### src/rtl/fifo_rd_sched.sv
// Round-robin read-port scheduler for an async FIFO with a registered, id-tagged one-deep output stage.
// Optional empty-stall burst abort: define FIFO_RD_SCHED_TIMEOUT_EN.
module fifo_rd_sched #(
  parameter int NUM_REQ     = 2,
  parameter int DATA_WIDTH  = 8,
  parameter int LEN_W       = 4,
  parameter int TIMEOUT_CYC = 16
) (
  input  logic                     rclk,
  input  logic                     rrst_n,
  input  logic [NUM_REQ-1:0]       req,
  input  logic [NUM_REQ*LEN_W-1:0] req_len,
  output logic [NUM_REQ-1:0]       gnt,
  input  logic                     rempty,
  input  logic [DATA_WIDTH-1:0]    rdata,
  output logic                     rinc,
  output logic                     out_valid,
  input  logic                     out_ready,
  output logic [DATA_WIDTH-1:0]    out_data,
  output logic [1:0]               out_id,
  output logic                     out_last,
  output logic                     burst_abort
);

  typedef enum logic {IDLE, XFER} state_t;

  localparam logic [LEN_W:0] ONE = 1;

  state_t             state, state_nxt;
  logic [1:0]         rr_ptr, cur_id, pick_id, cand;
  logic               pick_valid;
  logic [LEN_W:0]     remaining;
  logic [LEN_W-1:0]   pick_len;
  logic [3:0]         req_pad, pick_oh;
  logic [4*LEN_W-1:0] len_pad;
  logic               grant_now, last_pop;

`ifdef FIFO_RD_SCHED_TIMEOUT_EN
  localparam int TO_W = $clog2(TIMEOUT_CYC + 1);
  logic [TO_W-1:0] stall_cnt;
  logic            timeout_hit, abort_now;
`endif

  // Requester vectors padded to the 4-slot maximum so indexing stays width-exact.
  always_comb begin
    req_pad = '0;
    req_pad[NUM_REQ-1:0] = req;
    len_pad = '0;
    len_pad[NUM_REQ*LEN_W-1:0] = req_len;
  end

  always_comb begin
    pick_valid = 1'b0;
    pick_id    = '0;
    cand       = '0;
    for (int unsigned i = 1; i <= NUM_REQ; i++) begin
      cand = 2'((32'(rr_ptr) + i) % NUM_REQ);
      if (!pick_valid && req_pad[cand]) begin
        pick_valid = 1'b1;
        pick_id    = cand;
      end
    end
    pick_oh = 4'b0001 << pick_id;
  end

  always_comb begin
    case (pick_id)
      2'd0:    pick_len = len_pad[0*LEN_W +: LEN_W];
      2'd1:    pick_len = len_pad[1*LEN_W +: LEN_W];
      2'd2:    pick_len = len_pad[2*LEN_W +: LEN_W];
      default: pick_len = len_pad[3*LEN_W +: LEN_W];
    endcase
  end

  assign rinc = (state == XFER) && !rempty && (!out_valid || out_ready);

  always_ff @(posedge rclk or negedge rrst_n) begin
    if (!rrst_n) state <= IDLE;
    else         state <= state_nxt;
  end

  always_comb begin
    state_nxt = state;
    grant_now = 1'b0;
    last_pop  = 1'b0;
`ifdef FIFO_RD_SCHED_TIMEOUT_EN
    abort_now = 1'b0;
`endif
    case (state)
      IDLE: begin
        if (pick_valid) begin
          grant_now = 1'b1;
          state_nxt = XFER;
        end
      end
      XFER: begin
        if (rinc && remaining == ONE) begin
          last_pop  = 1'b1;
          state_nxt = IDLE;
        end
`ifdef FIFO_RD_SCHED_TIMEOUT_EN
        else if (timeout_hit) begin
          abort_now = 1'b1;
          state_nxt = IDLE;
        end
`endif
      end
      default: state_nxt = IDLE;
    endcase
  end

  always_ff @(posedge rclk or negedge rrst_n) begin
    if (!rrst_n) begin
      gnt       <= '0;
      cur_id    <= '0;
      rr_ptr    <= 2'(NUM_REQ - 1);
      remaining <= '0;
      out_valid <= 1'b0;
      out_data  <= '0;
      out_id    <= '0;
      out_last  <= 1'b0;
    end else begin
      if (grant_now) begin
        gnt       <= pick_oh[NUM_REQ-1:0];
        cur_id    <= pick_id;
        remaining <= {1'b0, pick_len} + ONE;
      end
      if (rinc) remaining <= remaining - ONE;
      if (last_pop) begin
        gnt    <= '0;
        rr_ptr <= cur_id;
      end
`ifdef FIFO_RD_SCHED_TIMEOUT_EN
      if (abort_now) begin
        gnt       <= '0;
        rr_ptr    <= cur_id;
        remaining <= '0;
      end
`endif
      // Output stage drains on its own; it may still hold the last word after the FSM moves on.
      if (rinc) begin
        out_data  <= rdata;
        out_valid <= 1'b1;
        out_id    <= cur_id;
        out_last  <= (remaining == ONE);
      end else if (out_valid && out_ready) begin
        out_valid <= 1'b0;
      end
    end
  end

`ifdef FIFO_RD_SCHED_TIMEOUT_EN
  assign timeout_hit = (state == XFER) && rempty && (stall_cnt == TO_W'(TIMEOUT_CYC - 1));

  always_ff @(posedge rclk or negedge rrst_n) begin
    if (!rrst_n) begin
      stall_cnt   <= '0;
      burst_abort <= 1'b0;
    end else begin
      burst_abort <= abort_now;
      if (grant_now || rinc || abort_now)   stall_cnt <= '0;
      else if (state == XFER && rempty)     stall_cnt <= stall_cnt + TO_W'(1);
    end
  end
`else
  logic unused_timeout;
  assign unused_timeout = ^TIMEOUT_CYC;
  assign burst_abort    = 1'b0;
`endif

endmodule

### config.mk
export PLATFORM = ihp-sg13g2
export DESIGN_NAME = fifo_rd_sched
export DESIGN_NICKNAME = d
export VERILOG_FILES = /design/src/rtl/fifo_rd_sched.sv
export SDC_FILE = /design/constraint.sdc
export NUM_CORES = 1
export LEC_CHECK = 0
export BUFFER_PORTS_ARGS = -buffer_cell sg13g2_buf_2
export CAP_MARGIN = 30
export CORE_AREA = 18 18 81 84
export CTS_CLUSTER_DIAMETER = 200
export DETAILED_ROUTE_END_ITERATION = 12
export DIE_AREA = 0 0 99 102
export GPL_TIMING_DRIVEN = 0
export HOLD_SLACK_MARGIN = 0.1
export PLACE_DENSITY = 0.78
export SETUP_SLACK_MARGIN = 0.05
export SLEW_MARGIN = 20
export SYNTH_ARGS = -nofsm -noshare
export SYNTH_HDL_FRONTEND = slang
export SYNTH_SLANG_ARGS = --single-unit
### constraint.sdc
create_clock -name rclk -period 2.65 [get_ports rclk]
set_input_delay 0.53 -clock rclk [delete_from_list [all_inputs] [get_ports rclk]]
set_output_delay 0.53 -clock rclk [all_outputs]
set_load 0.01 [all_outputs]
### ihp-sg13g2_excerpts/config.mk
# Excerpt of ihp-sg13g2/config.mk
# The design's config.mk overrides what is set with ?=.
export DONT_USE_CELLS += \
sg13g2_lgcp_1 \
sg13g2_sighold \
sg13g2_slgcp_1 \
sg13g2_dfrbp_2
export MIN_ROUTING_LAYER    ?= Metal2
export MAX_ROUTING_LAYER    ?= Metal5
### ihp-sg13g2_excerpts/tech.lef
# Excerpt of ihp-sg13g2/lef/sg13g2_tech.lef
LAYER Metal2
  TYPE ROUTING ;
  DIRECTION VERTICAL ;
  PITCH 0.48 ;
  WIDTH 0.20 ;
END Metal2
LAYER Metal3
  TYPE ROUTING ;
  DIRECTION HORIZONTAL ;
  PITCH 0.42 ;
  WIDTH 0.20 ;
END Metal3
LAYER Metal4
  TYPE ROUTING ;
  DIRECTION VERTICAL ;
  PITCH 0.48 ;
  WIDTH 0.20 ;
END Metal4
LAYER Metal5
  TYPE ROUTING ;
  DIRECTION HORIZONTAL ;
  PITCH 0.42 ;
  WIDTH 0.20 ;
END Metal5
# Excerpt of ihp-sg13g2/lef/sg13g2_stdcell.lef
SITE CoreSite
  CLASS CORE ;
  SIZE 0.48 BY 3.78 ;
END CoreSite
### ihp-sg13g2_excerpts/setRC.tcl
# Excerpt of ihp-sg13g2/setRC.tcl
# Resistance in kohm and capacitance in pF, per um of wire. Final timing uses extracted values instead.
set_layer_rc -layer Metal2 -resistance 2.53519E-03 -capacitance 1.69121E-04
set_layer_rc -layer Metal3 -resistance 1.54329E-03 -capacitance 1.82832E-04
set_layer_rc -layer Metal4 -resistance 6.31424E-04 -capacitance 1.66454E-04
set_layer_rc -layer Metal5 -resistance 6.84051E-04 -capacitance 8.57431E-05
set_wire_rc -signal -resistance 2.07259E-03 -capacitance 1.73072E-04
set_wire_rc -clock -resistance 2.48603E-03 -capacitance 1.44812E-04
### ihp-sg13g2_excerpts/cells.lib
/* Parts of the Liberty data used for synthesis and timing (excerpt, values as in the source).
   Cells: for some kinds of gate, the type with the most total area after synthesis (run 1). Some
   cells of the worst setup path after layout (run 1) are included. Delay tables are given for some
   arcs of that path. The other tables are samples, cut to their first index points. Everything else
   is left out. */
/* ihp-sg13g2/lib/sg13g2_stdcell_typ_1p20V_25C.lib */
library (sg13g2_stdcell_typ_1p20V_25C) {
  delay_model : table_lookup;
  capacitive_load_unit (1,pf);
  leakage_power_unit : "1pW";
  time_unit : "1ns";
  voltage_unit : "1V";
  nom_temperature : 25;
  nom_voltage : 1.2;
  operating_conditions (sg13g2_stdcell_typ_1p20V_25C) {
    process : 1;
    temperature : 25;
    voltage : 1.2;
  }
  lu_table_template (TIMING_DELAY_7x7ds1) {
    variable_1 : input_net_transition;
    variable_2 : total_output_net_capacitance;
  }
  power_lut_template (passive_POWER_7x1ds1) {
    variable_1 : input_transition_time;
  }
  cell (sg13g2_dfrbpq_1) {
    area : 48.9888;
    cell_leakage_power : 510.516;
    pin (Q) {
      direction : "output";
      function : "IQ";
      max_capacitance : 0.3;
    }
    pin (CLK) {
      direction : "input";
      capacitance : 0.00276968;
      internal_power () {
        rise_power (passive_POWER_7x1ds1) {
          index_1 ("0.0186, 0.0966");
          values ( \
            "0.0110468, 0.0106605" \
          );
        }
      }
    }
    pin (D) {
      direction : "input";
      capacitance : 0.00141962;
    }
    pin (RESET_B) {
      direction : "input";
      capacitance : 0.00508666;
    }
    ff (IQ,IQN) {
      clear : "RESET_B'";
      clocked_on : "CLK";
      next_state : "D";
    }
  }
  cell (sg13g2_inv_4) {
    area : 10.8864;
    pin (Y) {
      direction : "output";
      function : "!(A)";
      max_capacitance : 1.2;
      timing () {
        related_pin : "A";
        timing_sense : negative_unate;
        timing_type : combinational;
        cell_fall (TIMING_DELAY_7x7ds1) {
          index_1 ("0.0186, 0.0966, 0.174, 0.3294, 0.6408, 1.263, 2.5074");
          index_2 ("0.001, 0.0936, 0.156, 0.2592, 0.432, 0.72, 1.2");
          values ( \
            "0.0162646, 0.0721143, 0.106943, 0.164463, 0.260761, 0.421334, 0.688736", \
            "0.0319803, 0.117677, 0.155566, 0.214491, 0.310953, 0.471342, 0.73874", \
            "0.0399339, 0.151627, 0.196367, 0.260684, 0.359729, 0.520436, 0.787565", \
            "0.0498548, 0.202455, 0.260076, 0.338028, 0.4494, 0.616963, 0.884761", \
            "0.0632911, 0.277363, 0.355427, 0.458509, 0.59727, 0.791468, 1.07765", \
            "0.0809626, 0.381209, 0.492814, 0.63427, 0.822692, 1.06998, 1.41155", \
            "0.10351, 0.516585, 0.67809, 0.883321, 1.14304, 1.48649, 1.93155" \
          );
        }
      }
    }
    pin (A) {
      direction : "input";
      capacitance : 0.0112211;
    }
  }
  cell (sg13g2_mux2_1) {
    area : 18.144;
    cell_leakage_power : 246.339;
    pin (X) {
      direction : "output";
      function : "(!S*A0)+(S*A1)";
      max_capacitance : 0.3;
    }
    pin (A0) {
      direction : "input";
      capacitance : 0.00278055;
    }
    pin (A1) {
      direction : "input";
      capacitance : 0.00288461;
    }
    pin (S) {
      direction : "input";
      capacitance : 0.00505031;
    }
  }
  cell (sg13g2_nand2b_1) {
    area : 9.072;
    pin (Y) {
      direction : "output";
      function : "!(!A_N*B)";
      max_capacitance : 0.3;
      timing () {
        related_pin : "A_N";
        timing_sense : positive_unate;
        timing_type : combinational;
        cell_fall (TIMING_DELAY_7x7ds1) {
          index_1 ("0.0186, 0.0966, 0.174, 0.3294, 0.6408, 1.263, 2.5074");
          index_2 ("0.001, 0.0234, 0.039, 0.0648, 0.108, 0.18, 0.3");
          values ( \
            "0.0626503, 0.158686, 0.222765, 0.32854, 0.505194, 0.799829, 1.29049", \
            "0.0948581, 0.191487, 0.25572, 0.361616, 0.538731, 0.83314, 1.32399", \
            "0.11484, 0.211766, 0.276001, 0.381948, 0.558875, 0.853438, 1.34449", \
            "0.142651, 0.240671, 0.305152, 0.411212, 0.588038, 0.882696, 1.37386", \
            "0.179495, 0.280579, 0.34457, 0.450354, 0.627321, 0.922105, 1.41301", \
            "0.224471, 0.333789, 0.397423, 0.502937, 0.67897, 0.973889, 1.46451", \
            "0.27708, 0.403655, 0.467955, 0.573956, 0.750569, 1.04411, 1.53455" \
          );
        }
      }
    }
    pin (A_N) {
      direction : "input";
      capacitance : 0.00224218;
    }
    pin (B) {
      direction : "input";
      capacitance : 0.00302537;
    }
  }
  cell (sg13g2_o21ai_1) {
    area : 9.072;
    cell_leakage_power : 126.64;
    pin (Y) {
      direction : "output";
      function : "!((A1+A2)*B1)";
      max_capacitance : 0.3;
    }
    pin (A1) {
      direction : "input";
      capacitance : 0.00337155;
    }
    pin (A2) {
      direction : "input";
      capacitance : 0.0033406;
    }
    pin (B1) {
      direction : "input";
      capacitance : 0.00320963;
    }
  }
  cell (sg13g2_xnor2_1) {
    area : 14.5152;
    cell_leakage_power : 194.767;
    pin (Y) {
      direction : "output";
      function : "!(A^B)";
      max_capacitance : 0.3;
    }
    pin (A) {
      direction : "input";
      capacitance : 0.00562179;
    }
    pin (B) {
      direction : "input";
      capacitance : 0.00508831;
    }
  }
}
The excerpt's cells in the synthesized netlist (run 1)

Instances and area:

| cell                          | count | area (µm²) |
|---|---|---|
| dfrbpq_1                      | 21    | 1028.8 |
| mux2_1                        | 13    | 235.9 |
| o21ai_1                       | 8     | 72.6 |
| xnor2_1                       | 5     | 72.6 |
| inv_4                         | 1     | 10.9 |
| nand2b_1                      | 1     | 9.1 |
| types not in the excerpt (22) | 52    | 482.5 |
| all cells                     | 101   | 1912.3 |

Cell delays on the worst setup path of the routed design (run 1)

Extracted parasitics: loads include the wires, and delays are computed at the effective capacitance, not at the whole load.

Path type: in2out
Arrival at the input port: 0.5300 ns

Arc by arc:

| cell     | timing arc | edges        | wire delay to the input (ns) | input transition (ns) | fanout | load (pF) | cell delay (ns) |
|---|---|---|---|---|---|---|---|
| buf_2    | A to X     | fall to fall | 0.0000                       | 0.0001                | 1      | 0.0028    | 0.0548 |
| nand2b_1 | A_N to Y   | fall to fall | 0.0000                       | 0.0176                | 3      | 0.0142    | 0.1185 |
| nand2_2  | A to Y     | fall to rise | 0.0002                       | 0.0935                | 4      | 0.0271    | 0.0889 |
| inv_4    | A to Y     | rise to fall | 0.0003                       | 0.0755                | 6      | 0.0251    | 0.0478 |
| buf_2    | A to X     | fall to fall | 0.0002                       | 0.0338                | 1      | 0.0146    | 0.0863 |

Arrival: 0.9272 ns
Data required time: 2.1200 ns
Slack: 1.1928 ns

==> results of run 1 <==
[Yosys cell counts (all sizes together)]
library cell  number
nor2b              2
a21o               2
inv                6
o21ai              8
nor3               2
buf                5
xor2               2
nand2              8
nand3              3
a21oi              5
dfrbpq            21
mux2              13
a221oi             1
or2                1
nor4               1
tielo              1
nand3b             2
nor2               8
nand2b             1
a22oi              3
xnor2              5
and2               1
[cells by family (layout without fill, tap and decap cells)]
kind of cell	count (synthesis)	count (layout)
multiplexers	13	13
other	1	2
AO/OA/AOI/OAI	19	19
AND/OR/NAND/NOR	29	29
XOR/XNOR	7	7
flip-flops	21	21
buffers and inverters	11	59
[power breakdown]
group	total (W)	switching, W	internal, W
clock	0.000111	0.0000694	0.0000411
combinational	0.000274	0.000123	0.000151
sequential	0.000648	0.0000555	0.000593
[metrics by stage]
step / utilization, % / setup WS, ns / total power, W
2_1_floorplan: - / 1.37 / 0.000816
3_3_place_gp: 55.8 / 1.19 / 0.000914
3_5_place_dp: 56.7 / 1.14 / 0.000935
4_1_cts: 58.2 / 1.18 / 0.00104
5_1_grt: 58.2 / 1.15 / 0.00109
6_report: 58.2 / 1.19 / 0.00103
[final timing paths]
check,endpoint,startpoint,slack [ns]
min,rr_ptr[0],rr_ptr[0],0.30
min reg2reg,rr_ptr[0],rr_ptr[0],0.30
max,rinc,out_ready,1.19
max in group asynchronous,remaining[4],rrst_n,1.65
min in group asynchronous,out_data[6],rrst_n,0.70
max reg2reg,remaining[0],rr_ptr[0],1.59
[worst min-delay path: cells and delay by family, from the launching register on]
kind | cells | cell delay (ns)
AO/OA/AOI/OAI | 1 | 0.04
flip-flops | 1 | 0.19
AND/OR/NAND/NOR | 1 | 0.04
[cell type report]
cell class / count / area [µm²] / area share (%)
buffer: 5 / 50.8 / 2.18
clock buffer: 5 / 45.4 / 1.94
clock inverter: 3 / 16.3 / 0.699
inverter: 6 / 39.9 / 1.71
multi-input combinational: 68 / 786 / 33.6
sequential: 21 / 1030 / 44.1
tie: 2 / 14.5 / 0.622
timing repair buffer: 40 / 354 / 15.2
[flip-flops by register name (all words and copies together) (netlist names)]
| name | count |
|---|---|
| gnt | 2 |
| cur_id | 1 |
| out_valid | 1 |
| remaining | 5 |
| state | 1 |
| rr_ptr | 1 |
| out_id | 1 |
| out_data | 8 |
| out_last | 1 |
[metal layers]
metal / wire (µm) / global-route usage, %
Metal4: 60 / 0
Metal3: 1400 / 7.51
Metal2: 2240 / 15.0
Metal5: 0 / 0
==> results.md, run 1 <==
Global route:
- The number of global-route vias before repair is 887.
- The wire length of the first global-routing pass is 5800 µm.
- The number of antenna violations at the first check in global routing came to 0.
- The largest net degree at the start of global routing is 9.
- The global-route usage over all layers is 5.42%.
- Global routing finished with a remaining overflow of 0.

Power:
- In this run the static leakage power is 117 nW.
- IR analysis of the VDD net gives a maximum drop of 3.93 mV.
- Dividing total power by cell area gives a power density of 442 nW/µm².

Synthesis:
- Summing the areas of all compound-gate instances in the mapped netlist gives 9.96% of the synthesized area.
- Summed over its instances, the top area cell type makes up 53.8% of the synthesized netlist area.
- The number of synthesized register bits is 21.
- Each instance of the synthesized netlist takes up on average 18.9 µm².
- The unique cell type count in the Yosys netlist is 28.
- The post-synthesis mux area share is 12.3%.
- The library cell with the largest summed area after synthesis is sg13g2_dfrbpq_1.
- After synthesis, the largest family of logic cells by area is simple AND/OR/NAND/NOR gates.
- The netlist area before placement is 1910 µm².
- The synthesized-area fraction occupied by and/or/nand/nor cells is 13.5%.
- For this run, the number of Yosys warnings is 1.
- After technology mapping, the gate count stands at 101.
- Sorting the synthesized cells by area gives the leading types as sg13g2_dfrbpq_1, sg13g2_mux2_1, sg13g2_o21ai_1.
- The portion of the post-synthesis area used by sequential elements is 53.8%.
- The synthesized-area fraction occupied by xor and xnor cells is 5.31%.

Clock tree:
- The insertion delay of the later-clocked pin in the worst-skew pair is 0.20 ns.
- The number of levels in the clock H-tree is 2.
- The number of buffers created by CTS is 5.
- In this run, post-CTS hold repair placed 0 buffers.
- The number of gates resized after CTS was 0.
- The buffer type at the clock tree root is sg13g2_buf_2.
- After clock tree synthesis, the clock-pin slew on the worst setup and hold paths is 0.06 ns.
- The buffer levels on the longest clock path is 2.
- The count of buffers added by post-CTS timing repair for setup is 0.
- Clock tree synthesis found a total of 21 sinks.
- The clock tree from TritonCTS is done.

Cells and area:
- Cells with a size suffix above 1 make up 31.3% of the layout.
- The top cell types in the final layout, fill and taps aside, are sg13g2_buf_2, sg13g2_dfrbpq_1, sg13g2_mux2_1.
- 0 antenna diodes ended up in the layout.
- Leaving out fill and tap cells, the most frequent cell in the layout is sg13g2_buf_2.
- The area growth from synthesis to layout is 22.1%.
- The net total in the final layout is 171.
- The cell area after layout is 2340 µm².
- The number of fill cells is 225.
- The number of standard cells in the final layout excluding fillers is 150.

Floorplanning:
- The number of rows in the core area is 17.
- The floorplan core area is 4010 µm².
- Across the placement rows, the number of tap cells is 0.
- The die outline width is 99 µm.
- In this run the vertical extent of the chip is 102 µm.
- The effective utilization at floorplan is 47.7%.
- The floorplan step defined a die boundary enclosing 10100 µm².
- Pin placement for this block handled 38 I/O pins.

Critical path:
- The data required time at the worst endpoint is 2.12 ns.
- The logic depth of the worst register-to-register path is 6.
- The logic depth of the worst path, buffers included is 5.
- On the worst path, the slowest cell contributes a delay of 0.12 ns.
- The critical path goes through buf_2, nand2b_1, nand2_2, inv_4, buf_2.
- Counting stages on the worst path, the most repeated cell is sg13g2_buf_2.
- The data arrival time at the worst-slack endpoint is 0.93 ns.
- The worst setup path is captured at an output port.
- The highest fanout seen on the critical path is 6.
- The slowest stage of the critical path belongs to the cell sg13g2_nand2b_1.
- The cell type group with the largest total delay on the critical path is simple AND/OR/NAND/NOR gates.
- The critical path contains buffers and inverters numbering 3 combined.
- The critical path startpoint category is an input port.
- The worst setup path is of the input port to output port kind.

Detailed routing:
- Dividing the detail-routed wire length by the instance count gives 24.6 µm.
- The first detailed-routing pass ran for 4 iterations.
- The number of remaining DRC errors is 0.
- The via count is 810.
- The first-iteration detailed-routing DRC count is 36.
- The total wirelength of the detailed-routed design is 3690 µm.
- Dividing the detail-routed via count by the number of cells gives 5.40.
- The count of antenna-violating nets left after detailed routing is 0.

Timing:
- The clock period minus worst slack is 1.46 ns.
- The worst pin sits at a relative slew slack of 89.0%.
- The clock skew after layout is 0.0108 ns.
- Setup violations remaining at the end of the flow were counted as 0.
- The worst-case hold slack is 0.299 ns.
- The final worst-path cycle share is 55.0%.
- After routing, the total negative slack on setup checks comes to 0 ns.
- The max-fanout violation count is 0.
- The max-slew violation count is 0.
- The transition time at the pin with the least slew margin is 0.275 ns.
- Setup repair after global routing left no endpoint under its margin.
- The number of failing hold endpoints at the final stage is 0.
- The highest achievable clock rate is 0.686 GHz.

Place:
- The quantity of I/O buffers inserted on ports is 35.
- In this run the cell area measured after placement is 2270 µm².
- Once placement completed, the tool counted placed cells totaling 142.
- The final estimated routing congestion in global placement is 0.460.
- The detailed placement HPWL is 3070 µm.

Worst hold path:
- The depth of the worst hold-timing path is 2.
- The type of the tightest min-delay check is flop to flop.

Run:
- Max-cap violations in this run came to 0.

Outcome:
- The run finished with clean final reports.
No activity file was read; power rests on OpenSTA's default activity.
==> run 2: changes to the inputs <==
- ABC_AREA: default -> 1
- CORE_AREA: 18 18 81 84 -> 18 18 84 87
- DIE_AREA: 0 0 99 102 -> 0 0 102 105
- PLACE_DENSITY: 0.78 -> 0.74
- clock period: 2.65 -> 1.31 ns (I/O delays scaled with it)
==> run 2 against run 1 <==
Effect of this change:
- register-to-register slack got worse by 1.4 ns
- clock power up 100%
- first-iteration DRC count grew 97%
- sequential power is 110% higher
- worst setup slack worse by 1.0 ns
- global-route usage shrank 0.34 points
- critical path type is now flop to output port
- critical endpoint unchanged
- largest cell class unchanged
==> results.md, run 2 <==
Cells and area:
- The net total in the final layout is 182.
- The number of flip-flops under the largest register name is 8.
- The most common cell after layout, fill and taps aside is sg13g2_buf_2.
- The top cell types in the final layout, fill and taps aside, are sg13g2_buf_2, sg13g2_dfrbpq_1, sg13g2_o21ai_1.
- The largest registers in the layout are out_data (8), remaining (5), gnt (2).
- The register with the most flip-flops in the final layout is out_data.
- At the end of the flow the core is filled with cells to 51.9%.
- The antenna diode instance count is 0.
- The number of fill cells is 272.
- The fraction of layout cells with a size suffix above 1 is 36.6%.
- The area growth from synthesis to layout is 22.4%.

Critical path:
- The setup check on the worst reg-to-reg path leaves a slack of 0.19 ns.
- The worst setup path is of the flop to output port kind.
- The nature of the critical path endpoint is an output port.
- STA puts the critical path data arrival time at 0.87 ns.
- The end of the worst register-to-register path is out_data[1].
- The worst register-to-register path has a depth of 6.
- The critical path contains buffers and inverters numbering 4 combined.
- The data required time at the worst endpoint is 1.05 ns.
- Traced cell by cell, the critical path runs through inv_2, nor2_2, nand2_2, buf_2, inv_4, buf_2.
- The origin of the critical flop-to-flop path is out_valid.
- The delay of the slowest cell on the worst path is 0.21 ns.
- The cell family contributing the most delay on the critical path is buffers and inverters.
- Counting stages on the worst path, the most repeated cell is sg13g2_buf_2.
- For this design, the slowest cell found on the critical path is sg13g2_dfrbpq_1.
- The critical path startpoint category is a flop.
- Of all nets on the critical path, the largest fanout is 8.

Synthesis:
- For this run, the number of Yosys warnings is 1.
- The netlist area before placement is 1900 µm².
- Yosys attributes the largest share of cell area to sg13g2_dfrbpq_1, sg13g2_mux2_1, sg13g2_o21ai_1.
- Yosys instantiated no cell more often than sg13g2_dfrbpq_1.
- The post-synthesis cell count is 112.
- After synthesis, the netlist uses 24 different library cells.
- After synthesis the netlist holds a flip-flop and latch count of 21.
- Among all flip-flop cells after synthesis, the most frequent one is sg13g2_dfrbpq_1.
- Sequential cells were found to cover 54.2% of the synthesized design area.
- The commonest cells after synthesis are sg13g2_dfrbpq_1, sg13g2_o21ai_1, sg13g2_inv_1, sg13g2_nor2_1.
- The synthesized design spends more area on one cell type than any other, namely sg13g2_dfrbpq_1.
- The share of the synthesized area in the top cell type is 54.2%.
- The average instance in the mapped netlist occupies 16.9 µm².

Timing:
- The max-fanout violation count is 0.
- The max-slew violation count is 0.
- Setup repair after global routing left no endpoint under its margin.
- For the final database, setup skew stands at 0.0104 ns.
- The final worst slack is 0.182 ns.
- The transition time at the pin with the least slew margin is 0.233 ns.
- The relative max-transition margin is 90.7%.
- The aggregate negative setup slack is 0 ns.
- The highest achievable clock rate is 0.886 GHz.
- Setup violations remaining at the end of the flow were counted as 0.
- The final worst-path cycle share is 86.1%.
- The number of failing hold endpoints at the final stage is 0.
- The clock period minus worst slack is 1.13 ns.

Floorplanning:
- The floorplan die area is 10700 µm².
- The effective utilization at floorplan is 42.4%.
- The floorplan core area is 4470 µm².
- The die outline width is 102 µm.
- The total I/O pin count is 38.
- The overall die height is 105 µm.
- The tap cell count is 0.
- The number of rows in the core area is 18.

Global route:
- Summed over all layers, the global routing overflow is 0.
- The number of antenna violations at the first check in global routing is 0.
- Global routing used 5.08% of the available tracks.
- The wire length of the first global-routing pass is 5930 µm.
- Entering global routing, the biggest net connects 9 pins.
- The number of global-route vias before repair was 910.

Detailed routing:
- The first-iteration detailed-routing DRC count is 71.
- The via-per-instance ratio is 5.37.
- The number of remaining DRC errors is 0.
- The detailed-router iteration count before antenna repair is 4.
- Dividing the detail-routed wire length by the instance count gives 22.0 µm.
- The total wirelength of the detailed-routed design is 3540 µm.
- The count of antenna-violating nets left after detailed routing is 0.
- The via count is 865.

Place:
- The detailed placement HPWL is 2880 µm.
- At the end of routability-driven placement, the weighted congestion stood at 0.546.
- The worst slack at placement is -0.0671 ns.
- The quantity of I/O buffers inserted on ports is 35.

Clock tree:
- The clock net in this run drives a total of 21 sinks.
- The number of buffers created by CTS is 5.
- The number of buffers added to fix hold violations after cts is 0.
- The buffer levels on the longest clock path is 2.
- The clock tree synthesis step divided the H-tree into 2 levels.
- The clock tree from TritonCTS is done.
- The clock input transition at the sequential cells of the worst setup and hold paths is 0.07 ns.
- The insertion delay of the later-clocked pin in the worst-skew pair is 0.20 ns.
- The tree is rooted in a sg13g2_buf_2.

Run:
- The number of max-capacitance violations reported is 0.

Power:
- For this design the ratio of total power to cell area is 976 nW/µm².
- The worst-case IR drop observed on VDD is 6.59 mV.
- The post-layout total power is 0.00227 W.
- The analysis attributes to cell leakage a power of 144 nW.

Worst hold path:
- The worst hold path terminates at out_data[0].
- The worst hold path begins at rdata[0].
- The min-delay analysis places its worst path in the category input port to flop.
- The depth of the worst hold-timing path is 2.

Outcome:
- The flow ran to the end, and the final reports show no timing, DRC or antenna violations.
## run 2: cell count changes after synthesis, moves of 3 or more
cell / delta
sg13g2_xnor2_1: -3
sg13g2_nor2_2: +4
sg13g2_o21ai_1: +7
sg13g2_inv_1: +6
sg13g2_nand2_2: +5
sg13g2_mux2_1: -5
## run 2: repair_timing
item,4_1_cts,5_1_grt
setup endpoints to repair,0,7
setup buffers,0,0
resized for setup,0,1
endpoints found under the hold margin,0,0
## run 2: worst max-delay path by stage
stage / start / cells past startpoint / slack (ns) / end
after floorplan: out_ready / 8 / 0.36 / remaining[2]
after global placement: out_ready / 9 / 0.20 / remaining[2]
after detailed placement: out_ready / 7 / -0.07 / out_data[4]
after CTS: out_valid / 6 / 0.09 / out_data[1]
after global routing: state / 6 / 0.09 / rinc
final: state / 6 / 0.18 / rinc
## run 2: layout make-up
class	instances	area (µm²)	area share [%]
Buffer	4	32.7	1.41
Multi-Input combinational cell	71	731	31.5
Inverter	15	98.0	4.22
Tie cell	2	14.5	0.625
Timing Repair Buffer	40	356	15.3
Sequential cell	21	1030	44.3
Clock buffer	5	45.4	1.95
Clock inverter	3	16.3	0.703
## run 2: stage by stage
stage	hold slack, ns	instances	instance area (µm²)
global route	0.241	161	2320
floorplan	0.277	113	1910
global placement	0.279	148	2220
CTS	0.255	161	2320
finish	0.263	161	2320
detailed placement	0.288	153	2260
## run 2: logic make-up after synthesis
family,Yosys count,synth area share (%)
AOI/OAI and AO/OA,20,9.85
and+or+nand+nor,40,18.7
buffers and inverters,19,6.88
DFF,21,54.2
other,1,0.382
muxes,8,7.65
xor gates and xnor gates,3,2.29
## run 2: layer usage
metal	global-route usage, %	vias to the layer above	wire [µm]
Metal1	-	471	-
Metal5	0	-	0
Metal4	0	0	56
Metal3	7.95	10	1720
Metal2	13.2	384	1760
## run 2: power breakdown
group | switching [W] | internal [W]
logic | 0.000370 | 0.000334
clock network | 0.000142 | 0.0000833
registers | 0.0000978 | 0.00124
total | 0.000610 | 0.00166
